==> src/rtl/servo_pkg.sv <==
// Shared definitions for the servo array driver.
//   dir_e     : per-channel motion code driven on `direction`
//   sweep_e   : state encoding of the per-channel autonomous sweep machine
//   DEF_*     : default timing constants (100 MHz clock, 50 Hz hobby-servo frame)
//   btn_to_dir: maps the two request buttons to a motion code
package servo_pkg;

  typedef enum logic [1:0] {
    DIR_STOP = 2'b00,
    DIR_CCW  = 2'b01,   // pulse width grows
    DIR_CW   = 2'b10    // pulse width shrinks
  } dir_e;

  typedef enum logic {
    SWEEP_UP   = 1'b0,
    SWEEP_DOWN = 1'b1
  } sweep_e;

  localparam int DEF_N_CH      = 2;
  localparam int DEF_PW_W      = 16;
  localparam int DEF_CLK_DIV   = 100;
  localparam int DEF_PERIOD_US = 20000;
  localparam int DEF_PW_MIN    = 500;
  localparam int DEF_PW_MAX    = 2500;
  localparam int DEF_PW_INIT   = 1500;
  localparam int DEF_STEP_US   = 10;

  // Exactly one button pressed selects a direction; none or both means stop.
  function automatic dir_e btn_to_dir(input logic inc, input logic dec);
    case ({inc, dec})
      2'b10:   return DIR_CCW;
      2'b01:   return DIR_CW;
      default: return DIR_STOP;
    endcase
  endfunction

endpackage

==> src/rtl/servo_channel.sv <==
// servo_channel: one servo output with its own width register and motion logic.
//   clk, rst       : clock, asynchronous active-high reset
//   pb             : period boundary strobe (shared us_cnt wraps this cycle)
//   us_cnt         : shared microsecond position inside the PWM period
//   btn_inc/btn_dec: button requests (increase / decrease width)
//   es             : autonomous sweep enable
//   pw_max         : soft upper limit in microseconds
//   servo          : registered PWM output
//   position       : current pulse width in microseconds
//   limit          : registered "width at effective upper limit" flag
//   dir            : registered motion code (servo_pkg::dir_e)
module servo_channel
  import servo_pkg::*;
#(
  parameter int PW_W    = DEF_PW_W,
  parameter int PW_MIN  = DEF_PW_MIN,
  parameter int PW_MAX  = DEF_PW_MAX,
  parameter int PW_INIT = DEF_PW_INIT,
  parameter int STEP_US = DEF_STEP_US
) (
  input  logic            clk,
  input  logic            rst,
  input  logic            pb,
  input  logic [PW_W-1:0] us_cnt,
  input  logic            btn_inc,
  input  logic            btn_dec,
  input  logic            es,
  input  logic [PW_W-1:0] pw_max,
  output logic            servo,
  output logic [PW_W-1:0] position,
  output logic            limit,
  output logic [1:0]      dir
);

  // One extra bit so pw + STEP_US can never wrap before it is clamped.
  localparam logic [PW_W:0]   MIN_X  = (PW_W+1)'(PW_MIN);
  localparam logic [PW_W:0]   MAX_X  = (PW_W+1)'(PW_MAX);
  localparam logic [PW_W:0]   STEP_X = (PW_W+1)'(STEP_US);
  localparam logic [PW_W-1:0] INIT   = PW_W'(PW_INIT);

  logic [PW_W-1:0] pw_q;
  logic [PW_W:0]   pw_x;
  logic [PW_W:0]   hi_x;
  logic [PW_W:0]   pw_next;
  dir_e            dir_q;
  dir_e            sweep_dir;
  sweep_e          state;
  sweep_e          state_next;

  assign pw_x = {1'b0, pw_q};

  // Effective upper limit: soft limit capped by the hard maximum, but never
  // below the hard minimum so the width range is never empty.
  // NOTE: every variable driven in always_comb gets a value on the first line
  // so no path leaves it unassigned and no latch is inferred.
  always_comb begin
    hi_x = {1'b0, pw_max};
    if (hi_x > MAX_X) hi_x = MAX_X;
    if (hi_x < MIN_X) hi_x = MIN_X;
  end

  // Width candidate for the next period boundary.
  always_comb begin
    pw_next = pw_x;
    case (dir_q)
      DIR_CCW: pw_next = pw_x + STEP_X;
      DIR_CW:  pw_next = (pw_x >= MIN_X + STEP_X) ? pw_x - STEP_X : MIN_X;
      default: pw_next = pw_x;
    endcase
    // Also pulls the width down when the soft limit was lowered under it.
    if (pw_next > hi_x) pw_next = hi_x;
  end

  // Sweep machine: state register.
  always_ff @(posedge clk or posedge rst) begin
    if (rst) state <= SWEEP_UP;
    else     state <= state_next;
  end

  // Sweep machine: next state. Reversal is judged on the width being written
  // at this boundary, so reaching a limit and turning happen together.
  always_comb begin
    state_next = state;
    if (!es) begin
      state_next = SWEEP_UP;
    end else if (pb) begin
      case (state)
        SWEEP_UP:   if (pw_next >= hi_x)  state_next = SWEEP_DOWN;
        SWEEP_DOWN: if (pw_next <= MIN_X) state_next = SWEEP_UP;
        default:    state_next = SWEEP_UP;
      endcase
    end
  end

  // Sweep machine: output decode.
  always_comb begin
    sweep_dir = (state == SWEEP_UP) ? DIR_CCW : DIR_CW;
  end

  always_ff @(posedge clk or posedge rst) begin
    if (rst) dir_q <= DIR_STOP;
    else     dir_q <= es ? sweep_dir : btn_to_dir(btn_inc, btn_dec);
  end

  // Width changes only at the boundary, so a pulse in flight is never cut.
  always_ff @(posedge clk or posedge rst) begin
    if (rst)     pw_q <= INIT;
    else if (pb) pw_q <= pw_next[PW_W-1:0];
  end

  always_ff @(posedge clk or posedge rst) begin
    if (rst) begin
      servo <= 1'b0;
      limit <= 1'b0;
    end else begin
      servo <= (us_cnt < pw_q);
      limit <= (pw_x >= hi_x);
    end
  end

  assign position = pw_q;
  assign dir      = dir_q;

endmodule

==> src/rtl/tick_counter_rst.sv <==
// TickCounterRst: free-running modulo-MAX counter with asynchronous reset.
//   clk  : counter clock
//   rst  : asynchronous, active-high reset (count restarts at 0)
//   tick : high for one cycle on the terminal count MAX-1
module TickCounterRst #(
  parameter int MAX = 100
) (
  input  logic clk,
  input  logic rst,
  output logic tick
);

  localparam int W = (MAX > 1) ? $clog2(MAX) : 1;
  localparam logic [W-1:0] LAST = W'(MAX - 1);

  logic [W-1:0] cnt;

  // NOTE: clocked state is always written with <= so every register samples
  // the values from before the edge, independent of statement order.
  always_ff @(posedge clk or posedge rst) begin
    if (rst)              cnt <= '0;
    else if (cnt == LAST) cnt <= '0;
    else                  cnt <= cnt + 1'b1;
  end

  assign tick = (cnt == LAST);

endmodule

==> src/rtl/servo_array_driver.sv <==
// servo_array_driver: N-channel hobby-servo PWM driver.
//   CLK, RST       : system clock, asynchronous active-high reset
//   BTN_0 / BTN_1  : per-channel increase / decrease requests
//   ES             : per-channel autonomous sweep enable
//   pulseWidth_max : per-channel soft upper limit (PW_W bits per channel, us)
//   SERVO          : per-channel PWM outputs
//   servo_position : per-channel current pulse width (PW_W bits per channel, us)
//   PWM_limit      : per-channel "at effective upper limit" flag
//   direction      : per-channel motion code (2 bits per channel)
//   period_start   : one-cycle pulse on the first cycle of every PWM period
// The microsecond prescaler and the period counter are shared by all channels.
module servo_array_driver
  import servo_pkg::*;
#(
  parameter int N_CH      = DEF_N_CH,
  parameter int PW_W      = DEF_PW_W,
  parameter int CLK_DIV   = DEF_CLK_DIV,
  parameter int PERIOD_US = DEF_PERIOD_US,
  parameter int PW_MIN    = DEF_PW_MIN,
  parameter int PW_MAX    = DEF_PW_MAX,
  parameter int PW_INIT   = DEF_PW_INIT,
  parameter int STEP_US   = DEF_STEP_US
) (
  input  logic                 CLK,
  input  logic                 RST,
  input  logic [N_CH-1:0]      BTN_0,
  input  logic [N_CH-1:0]      BTN_1,
  input  logic [N_CH-1:0]      ES,
  input  logic [N_CH*PW_W-1:0] pulseWidth_max,
  output logic [N_CH-1:0]      SERVO,
  output logic [N_CH*PW_W-1:0] servo_position,
  output logic [N_CH-1:0]      PWM_limit,
  output logic [2*N_CH-1:0]    direction,
  output logic                 period_start
);

  localparam logic [PW_W-1:0] US_LAST = PW_W'(PERIOD_US - 1);

  logic            tick;
  logic [PW_W-1:0] us_cnt;
  logic            pb;

  TickCounterRst #(.MAX(CLK_DIV)) u_prescaler (
    .clk  (CLK),
    .rst  (RST),
    .tick (tick)
  );

  // Boundary is the cycle on which the period counter wraps.
  assign pb = tick && (us_cnt == US_LAST);

  always_ff @(posedge CLK or posedge RST) begin
    if (RST) begin
      us_cnt       <= '0;
      period_start <= 1'b0;
    end else begin
      period_start <= pb;
      if (pb)        us_cnt <= '0;
      else if (tick) us_cnt <= us_cnt + 1'b1;
    end
  end

  for (genvar i = 0; i < N_CH; i++) begin : g_ch
    servo_channel #(
      .PW_W    (PW_W),
      .PW_MIN  (PW_MIN),
      .PW_MAX  (PW_MAX),
      .PW_INIT (PW_INIT),
      .STEP_US (STEP_US)
    ) u_ch (
      .clk      (CLK),
      .rst      (RST),
      .pb       (pb),
      .us_cnt   (us_cnt),
      .btn_inc  (BTN_0[i]),
      .btn_dec  (BTN_1[i]),
      .es       (ES[i]),
      .pw_max   (pulseWidth_max[i*PW_W +: PW_W]),
      .servo    (SERVO[i]),
      .position (servo_position[i*PW_W +: PW_W]),
      .limit    (PWM_limit[i]),
      .dir      (direction[2*i +: 2])
    );
  end

endmodule

==> config.mk <==
export PLATFORM = asap7
export DESIGN_NAME = servo_array_driver
export DESIGN_NICKNAME = d
export VERILOG_FILES = /design/src/rtl/servo_pkg.sv /design/src/rtl/servo_channel.sv /design/src/rtl/tick_counter_rst.sv /design/src/rtl/servo_array_driver.sv
export SDC_FILE = /design/constraint.sdc
export NUM_CORES = 1
export LEC_CHECK = 0
export BUFFER_PORTS_ARGS = -buffer_cell BUFx2_ASAP7_75t_R
export CAP_MARGIN = 30
export CORE_MARGIN = 0.5
export CORE_UTILIZATION = 55
export CORNER = WC
export CTS_CLUSTER_SIZE = 12
export DETAILED_ROUTE_END_ITERATION = 6
export PLACE_DENSITY = 0.81
export RECOVER_POWER = 50
export SYNTH_ARGS = -nofsm -noshare
export SYNTH_HDL_FRONTEND = slang
export SYNTH_SLANG_ARGS = --single-unit
==> constraint.sdc <==
# times in ps, capacitances in fF
create_clock -name CLK -period 960 [get_ports CLK]
set_clock_uncertainty 10 [all_clocks]
set_input_delay 48 -clock CLK [delete_from_list [all_inputs] [get_ports CLK]]
set_output_delay 48 -clock CLK [all_outputs]
set_load 10 [all_outputs]
==> metrics.log, run 1 <==
[metrics] Max Cap Violations: 0
[metrics] number of hold violations in the final report: 0
[metrics] area fraction of the dominant cell type after synthesis: 0.2231
[metrics] CP max stage delay: 134 ps
[metrics] Max-Slew Margin vs Limit: -0.7616
[metrics] unrepaired setup endpoints after global routing: no
[metrics] clock tree root buffer cell: BUFx4
[metrics] required time worst endpoint: 1012 ps
[metrics] Worst Slack Setup Final: 79.46 ps
[metrics] path depth of the worst reg2reg path: 11
[metrics] setup TNS: 0 ps
[metrics] commonest cells in the synthesized netlist: AO21x1 (65), INVx1 (60), DFFASRHQNx1 (58), AND3x1 (49), BUFx2 (45)
[metrics] mean area per synthesized cell: 0.1227 sq um
[metrics] net total in the final layout: 955
[metrics] post-synth top area cell: DFFASRHQNx1
[metrics] Top-Level Pins: 81
[metrics] CTS Sinks: 58
[metrics] TritonCTS clock tree: built
[metrics] height of the die: 14.38 microns
[metrics] violations in the final reports: slew limit
[metrics] die footprint: 206.9 sq um
[metrics] overall power of the completed layout: 0.0001020 W
[metrics] slew at the pin closest to its max-slew limit: 563.7 ps
[metrics] CTS H-Tree Depth: 3
[metrics] DP Wirelength: 1778 microns
[metrics] number of buffers added for setup after CTS: 0
[metrics] routed length per instance: 2.277 microns
[metrics] leakage power total: 1384 nW
[metrics] post-synth cell types: 54
[metrics] count of buffers inserted at the top-level ports: 72
[metrics] share of final-layout standard cells stronger than drive strength 1: 0.3739
[metrics] number of detailed-route iterations in the first pass: 4
[metrics] startpoint type of the worst setup path: flip-flop
[metrics] x dimension of the die: 14.38 microns
[metrics] number of nets with antenna violations after routing: 0
[metrics] Place WS: 103.8 ps
[metrics] Worst EP arrival: 933 ps
[metrics] result of the run: complete, but fails checks
[metrics] global route overflow: 0
[metrics] Via-to-Cell Ratio: 8.345
[metrics] 1st-iter DRT viols: 258
[metrics] Top FF cell, synth: DFFASRHQNx1
[metrics] Top delay family on crit path: compound AO/OA/AOI/OAI gates
[metrics] power per cell area: 948.8 nW/um^2
[metrics] fmax: 1.136 GHz
[metrics] standard-cell rows: 49
[metrics] total length of routed wires: 2318 microns
[metrics] path length in cells of the critical path: 11
[metrics] total number of vias: 8495
[metrics] worst-skew pair later-pin latency: 93 ps
[metrics] number of global-route vias before repair: 7321
[metrics] worst-path cell with the longest stage delay: DFFASRHQNx1
[metrics] maximum ir drop on the vdd rail: 0.5019 mV
[metrics] most numerous cell in the Yosys netlist: AO21x1
[metrics] gp weighted congestion: 0.6331
[metrics] Synth Register Bits: 58
[metrics] worst min path class: primary input to flip-flop
[metrics] final worst-path cycle share: 0.9172
[metrics] Setup crit end kind: flip-flop
[metrics] starting density of the core: 0.5584
[metrics] number of cells produced by synthesis: 803
[metrics] Clock Path Buffers: 2
[metrics] clock-pin slew on the worst setup and hold paths: 33 ps
[metrics] clock period minus final worst setup slack: 880.5 ps
[metrics] total setup violations reported at the end of the flow: 0
[metrics] global-route wire length before repair: 3653 microns
[metrics] Antenna Diode Count: 0
[metrics] cts repair resizes: 0
[metrics] Max Slew Vio Count: 39
[metrics] fraction of the core area covered by cells at the end of the flow: 0.6090
[metrics] number of warnings reported in the yosys synthesis log: 1
[metrics] number of CTS-inserted buffers: 9
[metrics] GR Util All Layers: 0.1358
[metrics] cts-stage hold buffer count: 13
[metrics] hold path depth: 3
[metrics] DRC violation count after routing: 0
[metrics] proportion of synthesized flip-flops having asynchronous set or reset: 1.000
[metrics] cells along the critical path: OR5x1, OR4x1, AO21x1, AOI221x1, XOR2x2, OA211x2, AO221x1, AO21x2, NAND2x2, OA21x2, AO221x1
[metrics] Netlist Area Pre-Place: 98.53 sq um
[metrics] synthesis-to-finish area growth: 9.070%
[metrics] biggest fanout along the worst timing path: 18
[metrics] largest net degree at the start of global routing: 39
[metrics] share of synthesized area occupied by flip-flops and latches: 0.2231
[metrics] type of the setup path with the least slack: flip-flop to flip-flop
[metrics] area of the core region: 176.5 sq um
[metrics] top cells by area in the synthesized netlist: DFFASRHQNx1 (22%), AO21x1 (5.8%), AND3x1 (4.4%)
[metrics] Top cell by count, worst path: AO221x1
[metrics] final hold slack: 2.955 ps
[metrics] number of buffer and inverter instances along the worst setup path: 0
==> final cells by class <==
type / count / area, sq um
inverter: 66 / 2.989
fill: 978 / 68.99
sequential: 58 / 21.99
multi-input combinational: 615 / 67.97
clock inverter: 4 / 0.3208
clock buffer: 12 / 1.239
tap: 98 / 2.858
timing repair buffer: 99 / 7.217
tie: 66 / 2.887
==> report_power, final <==
| part | internal [W] | total (W) | switching (W) | leakage, nW |
|---|---|---|---|---|
| Clock | 0.0000189 | 0.0000410 | 0.0000220 | 25.0 |
| Combinational | 0.0000101 | 0.0000275 | 0.0000162 | 1240 |
| Sequential | 0.0000333 | 0.0000335 | 0.000000166 | 115 |
==> cells in the final DEF, fill, tap and decap left out, drive strengths merged, types with 3 or more instances in the layout <==
cell       instances
AO21              68
AND2              38
AO221             15
AOI21             19
AO22               6
OAI21             28
AND4              26
OR2               34
OA211             24
NOR3               5
AND5               9
OA222              3
NAND3              8
XOR2              12
OAI22              5
OA31               3
NAND2             44
TIEHI             58
AOI22              5
AO32               7
INV               70
OA21              36
AND3              49
DFFASRHQN         58
BUF              111
TIELO              8
OR5               14
AOI211             6
AO31              10
MAJ               20
OR4               23
XNOR2             21
NOR2              27
OR3               40
==> flip-flops by register name (all words and copies together) (netlist names) <==
name,count
g_ch.u_ch.state,2
g_ch.u_ch.position,24
period_start,1
u_prescaler.cnt,7
g_ch.u_ch.dir,4
us_cnt,16
g_ch.u_ch.limit,2
g_ch.u_ch.servo,2
==> kinds of logic after synthesis <==
family | count (synthesis) | share of synthesized area
xor gates and xnor gates | 33 | 0.05386
AOI/OAI and AO/OA | 245 | 0.2999
and+or+nand+nor | 317 | 0.3094
DFF | 58 | 0.2231
buffers and inverters | 128 | 0.08612
adders and majority gates | 20 | 0.02664
other | 2 | 0.0008878
==> final timing paths <==
| path | start | end | slack, ps |
|---|---|---|---|
| setup reg to reg | g_ch[1].u_ch.position[7] | g_ch[1].u_ch.state | 79 |
| min in group asynchronous | RST | us_cnt[13] | 124 |
| setup / recovery | g_ch[1].u_ch.position[7] | g_ch[1].u_ch.state | 79 |
| hold / removal | pulseWidth_max[0] | g_ch[0].u_ch.position[0] | 3 |
| max in group asynchronous | RST | g_ch[0].u_ch.position[10] | 505 |
| hold reg to reg | u_prescaler.cnt[0] | u_prescaler.cnt[0] | 74 |
==> layer usage <==
| layer | track usage | wire (microns) | part of all wire |
|---|---|---|---|
| M7 | 0 | 0 | 0 |
| M2 | 0.3236 | 788 | 0.34 |
| M5 | 0.02624 | 54 | 0.023 |
| M3 | 0.2782 | 1167 | 0.50 |
| M6 | 0 | 0 | 0 |
| M4 | 0.03207 | 307 | 0.13 |
==> through the flow <==
step / cell area, sq um / instances
detailed placement: 105.0 / 989
finish: 107.5 / 1018
global placement: 105.0 / 989
global route: 107.5 / 1018
CTS: 107.5 / 1018
floorplan: 101.3 / 867
==> worst reg2reg max path, stage delays in order (launching register included) <==
cell and delay, ps:
DFFASRHQNx1 134, OR5x1 109, OR4x1 70, AO21x1 37
AOI221x1 67, XOR2x2 60, OA211x2 63, AO221x1 49
AO21x2 74, NAND2x2 78, OA21x2 58, AO221x1 40
Note: power is estimated with default switching activity, not from simulation.
==> run 2, diff against run 1 <==
ABC_AREA = 1   (was unset)
CTS_CLUSTER_DIAMETER = 50   (was unset)
==> metrics.log, run 2 <==
[metrics] DP Wirelength: 1801 microns (+1.3%)
[metrics] placement-stage cell area: 118.2 sq um (+13%)
[metrics] final design instance area without fill: 120.5 sq um (+12%)
[metrics] count of buffers inserted at the top-level ports: 72 (unchanged)
[metrics] setup TNS: 0 ps (unchanged)
[metrics] switching fraction of total power: 0.4175 (+0.04140)
[metrics] post-synth top area cell: DFFASRHQNx1
[metrics] Worst EP arrival: 962 ps (+29 ps)
[metrics] x dimension of the die: 15.14 microns (+5.3%)
[metrics] mean area per synthesized cell: 0.1122 sq um (-8.6%)
[metrics] leakage power total: 1462 nW (+5.7%)
[metrics] number of CTS-inserted buffers: 9 (unchanged)
[metrics] net total in the final layout: 1143 (+20%)
[metrics] Cell Int Power: 0.00006689 W (+7.5%)
[metrics] fraction of the core area covered by cells at the end of the flow: 0.6090 (about the same)
[metrics] die footprint: 229.3 sq um (+11%)
[metrics] Max-Slew Margin vs Limit: -0.5193 (+0.2423)
[metrics] area of the core region: 197.9 sq um (+12%)
[metrics] post-synth cell types: 42 (-22%)
[metrics] commonest cells in the synthesized netlist: INVx1 (137), NAND2x1 (136), NOR2x1 (110), OAI21x1 (70), AO21x1 (62)
[metrics] worst min path class: primary input to flip-flop
[metrics] proportion of synthesized flip-flops having asynchronous set or reset: 1.000 (unchanged)
[metrics] share of final-layout standard cells stronger than drive strength 1: 0.2572 (-0.1167)
[metrics] TritonCTS clock tree: built
[metrics] total number of vias: 8520 (+0.29%)
[metrics] Max Cap Violations: 0 (unchanged)
[metrics] Setup crit end kind: flip-flop
[metrics] Via-to-Cell Ratio: 7.030 (-16%)
[metrics] Top-Level Pins: 81 (unchanged)
[metrics] clock-pin slew on the worst setup and hold paths: 33 ps (about the same)
[metrics] starting density of the core: 0.5561 (-0.002306)
[metrics] 1st-iter DRT viols: 144 (-44%)
[metrics] switching power: 0.00004899 W (+28%)
[metrics] clock power share: 0.378 (-0.024)
[metrics] largest net degree at the start of global routing: 34 (-13%)
[metrics] global-route wire length before repair: 3580 microns (-2.0%)
[metrics] Combinational Power Share: 0.336 (+0.067)
[metrics] share of synthesized area occupied by flip-flops and latches: 0.1998 (-0.02333)
[metrics] area fraction of the dominant cell type after synthesis: 0.1998 (-0.02333)
[metrics] slew at the pin closest to its max-slew limit: 486.2 ps (-77.53 ps)
[metrics] Flop pwr share: 0.285 (-0.044)
[metrics] result of the run: complete, but fails checks
[metrics] standard-cell rows: 52 (+6.1%)
[metrics] number of hold violations in the final report: 0 (unchanged)
[metrics] most common cell after layout, fill and taps aside: INVx1
[metrics] number of cells produced by synthesis: 981 (+22%)
[metrics] most numerous cell in the Yosys netlist: INVx1
[metrics] Netlist Area Pre-Place: 110.0 sq um (+12%)
[metrics] flip-flop count of the largest register, all copies and words added: 24 (unchanged)
[metrics] unrepaired setup endpoints after global routing: no
[metrics] Synth Register Bits: 58 (unchanged)
[metrics] filler instances: 1146 (+17%)
[metrics] height of the die: 15.14 microns (+5.3%)
[metrics] final worst-path cycle share: 0.9474 (+0.03019)
[metrics] Worst Slack Setup Final: 50.47 ps (-28.99 ps)
[metrics] DRC violation count after routing: 0 (unchanged)
[metrics] global route overflow: 0 (unchanged)
[metrics] number of nets with antenna violations after routing: 0 (unchanged)
[metrics] fmax: 1.099 GHz (-3.2%)
[metrics] type of the setup path with the least slack: flip-flop to flip-flop
[metrics] violations in the final reports: slew limit
[metrics] number of warnings reported in the yosys synthesis log: 1 (unchanged)
[metrics] commonest non-fill, non-tap cells in the layout: INVx1 (138), NAND2x1 (136), NOR2x1 (110)
[metrics] Antenna Diode Count: 0 (unchanged)
[metrics] clock period minus final worst setup slack: 909.5 ps (+28.99 ps)
[metrics] Multi-input gate area: 76.88 sq um (+13%)
[metrics] worst-skew pair later-pin latency: 91 ps (-3 ps)
[metrics] sequential standard cell area: 21.99 sq um (unchanged)
[metrics] clock tree root buffer cell: BUFx4
[metrics] CTS H-Tree Depth: 3 (unchanged)
[metrics] Max Slew Vio Count: 34 (-13%)
[metrics] number of buffers added for setup after CTS: 0 (unchanged)
[metrics] Place WS: 63.68 ps (-40.11 ps)
[metrics] GR Util All Layers: 0.1185 (-0.01729)
[metrics] top cells by area in the synthesized netlist: DFFASRHQNx1 (20%), NAND2x1 (11%), NOR2x1 (8.7%)
[metrics] gp weighted congestion: 0.5855 (-7.5%)
[metrics] number of global-route vias before repair: 7624 (+4.1%)
[metrics] overall power of the completed layout: 0.0001173 W (+15%)
[metrics] Top FF cell, synth: DFFASRHQNx1
[metrics] synthesis-to-finish area growth: 9.514%
[metrics] CTS Sinks: 58 (unchanged)
[metrics] total setup violations reported at the end of the flow: 0 (unchanged)
[metrics] Clock Path Buffers: 2 (unchanged)
[metrics] power per cell area: 973.7 nW/um^2 (+2.6%)
[metrics] startpoint type of the worst setup path: flip-flop
[metrics] routed length per instance: 1.809 microns (-21%)
[metrics] total length of routed wires: 2192 microns (-5.4%)
[metrics] number of detailed-route iterations in the first pass: 4 (unchanged)
[metrics] required time worst endpoint: 1012 ps (about the same)
[metrics] maximum ir drop on the vdd rail: 0.6686 mV (+33%)
[metrics] biggest fanout along the worst timing path: 13 (-5)
-- run 2: metrics by stage --
stage / hold slack (ps) / std cells
2_1_floorplan: 47.87 / 1045
3_3_place_gp: 76.33 / 1187
3_5_place_dp: 77.16 / 1187
4_1_cts: 0.6323 / 1212
5_1_grt: 2.014 / 1212
6_report: 2.421 / 1212
-- run 2: worst max-delay path, stage by stage, from the launching register on --
cell and delay (ps):
DFFASRHQNx1 146, NOR3x1 57, NAND2x1 31, OAI21x1 59
INVx1 30, NAND2x1 34, NAND2x1 24, NOR2x1 40
AO21x1 38, NAND2x1 16, NAND2x1 24, NOR2x1 41
INVx1 25, NOR2x1 22, AOI21x1 99, AO21x1 54
NAND2x1 21, NAND2x1 25, AOI21x1 18, OAI21x1 25
NAND2x1 18, AOI21x1 18
-- run 2: area by class of cell --
class / instances / area share
clock buffers: 11 / 0.01077
clock inverters: 5 / 0.003630
inverters: 156 / 0.05977
multi-input cells: 719 / 0.6380
flip-flops and latches: 58 / 0.1825
well taps: 104 / 0.02517
tie cells: 66 / 0.02396
repair buffers: 93 / 0.05626
-- run 2: metal layers --
layer | GRT usage | vias up | routed length (microns)
M1 | - | 3355 | -
M2 | 0.3069 | 4580 | 874
M3 | 0.2299 | 524 | 1036
M4 | 0.02643 | 61 | 247
M5 | 0.01416 | 0 | 34
M6 | 0 | 0 | 0
M7 | 0 | - | 0
-- run 2: what timing repair did --
action                                 4_1_cts  5_1_grt
gates resized for setup                      0        0
endpoints found under the hold margin       31        0
hold buffers                                 9        0
-- run 2: worst paths after layout --
| path | startpoint | to | slack (ps) | cells past startpoint |
|---|---|---|---|---|
| setup reg to reg | g_ch[1].u_ch.position[4] | g_ch[1].u_ch.state | 50 | 21 |
| setup / recovery | g_ch[1].u_ch.position[4] | g_ch[1].u_ch.state | 50 | 21 |
| max in group asynchronous | RST | g_ch[0].u_ch.position[10] | 519 | 4 |
| hold reg to reg | u_prescaler.cnt[0] | u_prescaler.cnt[0] | 79 | 0 |
| hold / removal | BTN_1[0] | g_ch[0].u_ch.dir[1] | 2 | 4 |
| min in group asynchronous | RST | period_start | 100 | 3 |
-- run 2: power groups by stage --
stage | Clock, W | Combinational (W) | Sequential (W)
2_1_floorplan | 0 | 0.0000328 | 0.0000344
3_3_place_gp | 0 | 0.0000385 | 0.0000344
3_5_place_dp | 0 | 0.0000388 | 0.0000344
4_1_cts | 0.0000447 | 0.0000394 | 0.0000335
5_1_grt | 0.0000465 | 0.0000415 | 0.0000335
6_report | 0.0000444 | 0.0000395 | 0.0000335
-- run 2: logic make-up (layout without fill, tap and decap cells) --
kind of cell	after synthesis	count (layout)	share of synthesized area
simple gates	426	426	0.3909
compound gates	259	259	0.2604
buf+inv	202	265	0.1007
flops	58	58	0.1998
xor+xnor	26	26	0.03790
fa+ha+maj	8	8	0.009540
other cells	2	66	0.0007950
==> run 3, diff against run 2 <==
ABC_AREA = unset   (was 1)
PLACE_DENSITY = 0.75   (was 0.81)
==> metrics.log, run 3 (synthesis results as in run 1) <==
[metrics] result of the run: complete, but fails checks
[metrics] violations in the final reports: slew limit
[metrics] height of the die: 14.38 microns (-5.0%)
[metrics] CTS H-Tree Depth: 3 (unchanged)
[metrics] DP Wirelength: 1782 microns (-1.1%)
[metrics] Top-Level Pins: 81 (unchanged)
[metrics] cts repair resizes: 0 (unchanged)
[metrics] area of the core region: 176.5 sq um (-11%)
[metrics] TritonCTS clock tree: built
[metrics] power per cell area: 958.5 nW/um^2 (-1.6%)
[metrics] leakage power total: 1375 nW (-6.0%)
[metrics] setup TNS: 0 ps (unchanged)
[metrics] clock-pin slew on the worst setup and hold paths: 38 ps (+5 ps)
[metrics] Via-to-Cell Ratio: 8.232 (+17%)
[metrics] switching power: 0.00004181 W (-15%)
[metrics] number of hold violations in the final report: 0 (unchanged)
[metrics] clock power share: 0.407 (+0.029)
[metrics] Flop pwr share: 0.326 (+0.041)
[metrics] startpoint of the worst hold path: BTN_1[0]
[metrics] GR Util All Layers: 0.1327 (+0.01417)
[metrics] Clock Path Buffers: 2 (unchanged)
[metrics] gp weighted congestion: 0.6276 (+7.2%)
[metrics] Setup crit end kind: flip-flop
[metrics] fmax: 1.165 GHz (+6.0%)
[metrics] worst min path class: primary input to flip-flop
[metrics] clock tree root buffer cell: BUFx4
[metrics] global route overflow: 0 (unchanged)
[metrics] largest net degree at the start of global routing: 36 (+5.9%)
[metrics] type of the setup path with the least slack: flip-flop to flip-flop
[metrics] Max Cap Violations: 0 (unchanged)
[metrics] Cell Int Power: 0.00005968 W (-11%)
[metrics] switching fraction of total power: 0.4065 (-0.01105)
[metrics] commonest non-fill, non-tap cells in the layout: BUFx2 (94), AO21x1 (65), INVx1 (60)
[metrics] starting density of the core: 0.5584 (+0.002306)
[metrics] standard-cell rows: 49 (-5.8%)
[metrics] first element of the critical path: g_ch[1].u_ch.position[7]
[metrics] Combinational Power Share: 0.268 (-0.068)
[metrics] startpoint type of the worst setup path: flip-flop
[metrics] Antenna Diode Count: 0 (unchanged)
[metrics] x dimension of the die: 14.38 microns (-5.0%)
[metrics] clock period minus final worst setup slack: 858.3 ps (-51.21 ps)
[metrics] required time worst endpoint: 1013 ps (about the same)
[metrics] CTS Sinks: 58 (unchanged)
[metrics] unrepaired setup endpoints after global routing: no
[metrics] origin of the critical flop-to-flop path: g_ch[1].u_ch.position[7]
[metrics] routed length per instance: 2.262 microns (+25%)
[metrics] count of buffers inserted at the top-level ports: 72 (unchanged)
[metrics] Max-Slew Margin vs Limit: -0.6682 (-0.1488)
[metrics] flip-flop count of the largest register, all copies and words added: 24 (unchanged)
[metrics] total setup violations reported at the end of the flow: 0 (unchanged)
[metrics] Max Slew Vio Count: 36 (+5.9%)
[metrics] number of buffers added for setup after CTS: 0 (unchanged)
[metrics] global-route wire length before repair: 3598 microns (+0.50%)
[metrics] total number of vias: 8339 (-2.1%)
[metrics] number of nets with antenna violations after routing: 0 (unchanged)
[metrics] die footprint: 206.9 sq um (-9.8%)
[metrics] final worst-path cycle share: 0.8941 (-0.05334)
[metrics] number of detailed-route iterations in the first pass: 4 (unchanged)
[metrics] share of final-layout standard cells stronger than drive strength 1: 0.3705 (+0.1133)
[metrics] net total in the final layout: 950 (-17%)
[metrics] maximum ir drop on the vdd rail: 0.5448 mV (-19%)
[metrics] number of global-route vias before repair: 7379 (-3.2%)
[metrics] most common cell after layout, fill and taps aside: BUFx2
[metrics] cts-stage hold buffer count: 14 (+5)
[metrics] overall power of the completed layout: 0.0001029 W (-12%)
[metrics] biggest fanout along the worst timing path: 18 (+5)
[metrics] total length of routed wires: 2291 microns (+4.5%)
[metrics] Worst EP arrival: 911 ps (-51 ps)
[metrics] number of CTS-inserted buffers: 9 (unchanged)
[metrics] synthesis-to-finish area growth: 8.908%
[metrics] 1st-iter DRT viols: 226 (+57%)
[metrics] slew at the pin closest to its max-slew limit: 533.8 ps (+47.62 ps)
[metrics] worst-skew pair later-pin latency: 94 ps (+4 ps)
[metrics] DRC violation count after routing: 0 (unchanged)
==> run 3: changes by cell type in the layout (fill, tap and decap cells not counted), moves of 30 or more <==
| cell | change |
|---|---|
| NAND2x1 | -94 |
| NOR2x1 | -83 |
| INVx1 | -78 |
| OAI21x1 | -42 |
| AOI21x1 | -33 |
| NAND3x1 | -31 |
| OR2x2 | +30 |
==> run 3: power groups by stage <==
stage / clock network [W] / registers, W / logic (W)
5_1_grt: 0.0000443 / 0.0000335 / 0.0000287
4_1_cts: 0.0000421 / 0.0000335 / 0.0000273
3_5_place_dp: 0 / 0.0000345 / 0.0000266
2_1_floorplan: 0 / 0.0000345 / 0.0000217
3_3_place_gp: 0 / 0.0000345 / 0.0000265
6_report: 0.0000418 / 0.0000335 / 0.0000275
==> run 3: critical path: stages (launching register included) <==
cell and delay (ps):
DFFASRHQNx1 133, OR5x1 108, OR4x1 65, AO21x1 35
AOI221x1 66, XOR2x2 59, OA211x2 62, AO221x1 48
AO21x2 72, NAND2x2 74, OA21x2 51, AO221x1 40
==> run 3: area by class of cell <==
| cell class | instances | area, sq um |
|---|---|---|
| clock buffers | 9 | 0.9185 |
| fillers | 1045 | 69.15 |
| multi-input cells | 615 | 67.97 |
| tie cells | 66 | 2.887 |
| flip-flops and latches | 58 | 21.99 |
| inverters | 66 | 2.989 |
| clock inverters | 7 | 0.8456 |
| repair buffers | 94 | 6.853 |
| well taps | 98 | 2.858 |
==> run 3: worst paths after layout <==
check                                           end  slack, ps  cells after the start
setup / recovery                 g_ch[1].u_ch.state        102                     11
hold / removal                  g_ch[0].u_ch.dir[0]         20                      5
setup reg to reg                 g_ch[1].u_ch.state        102                     11
hold reg to reg                  u_prescaler.cnt[0]         74                      0
max in group asynchronous  g_ch[0].u_ch.position[3]        514                      4
min in group asynchronous                us_cnt[15]        110                      3
==> run 3: metrics by stage <==
stage          std cells  utilization  hold WS, ps  setup slack, ps  area (sq um)
3_3_place_gp         983       0.5925        73.39            126.7         104.6
4_1_cts             1013       0.6083        7.512            111.9         107.3
2_1_floorplan        867            -        46.28            159.5         101.3
5_1_grt             1013       0.6081        18.87            85.83         107.3
3_5_place_dp         983       0.5925        73.94            116.8         104.6
6_report            1013       0.6081        19.66            101.7         107.3
==> run 3: routing by layer <==
| layer | wire (microns) | global-route usage | vias to the layer above | part of all wire |
|---|---|---|---|---|
| M1 | - | - | 3097 | - |
| M2 | 808 | 0.2998 | 4617 | 0.35 |
| M3 | 1213 | 0.2855 | 552 | 0.53 |
| M4 | 215 | 0.02581 | 73 | 0.094 |
| M5 | 54 | 0.03078 | 0 | 0.024 |
| M6 | 0 | 0 | 0 | 0 |
| M7 | 0 | 0 | - | 0 |
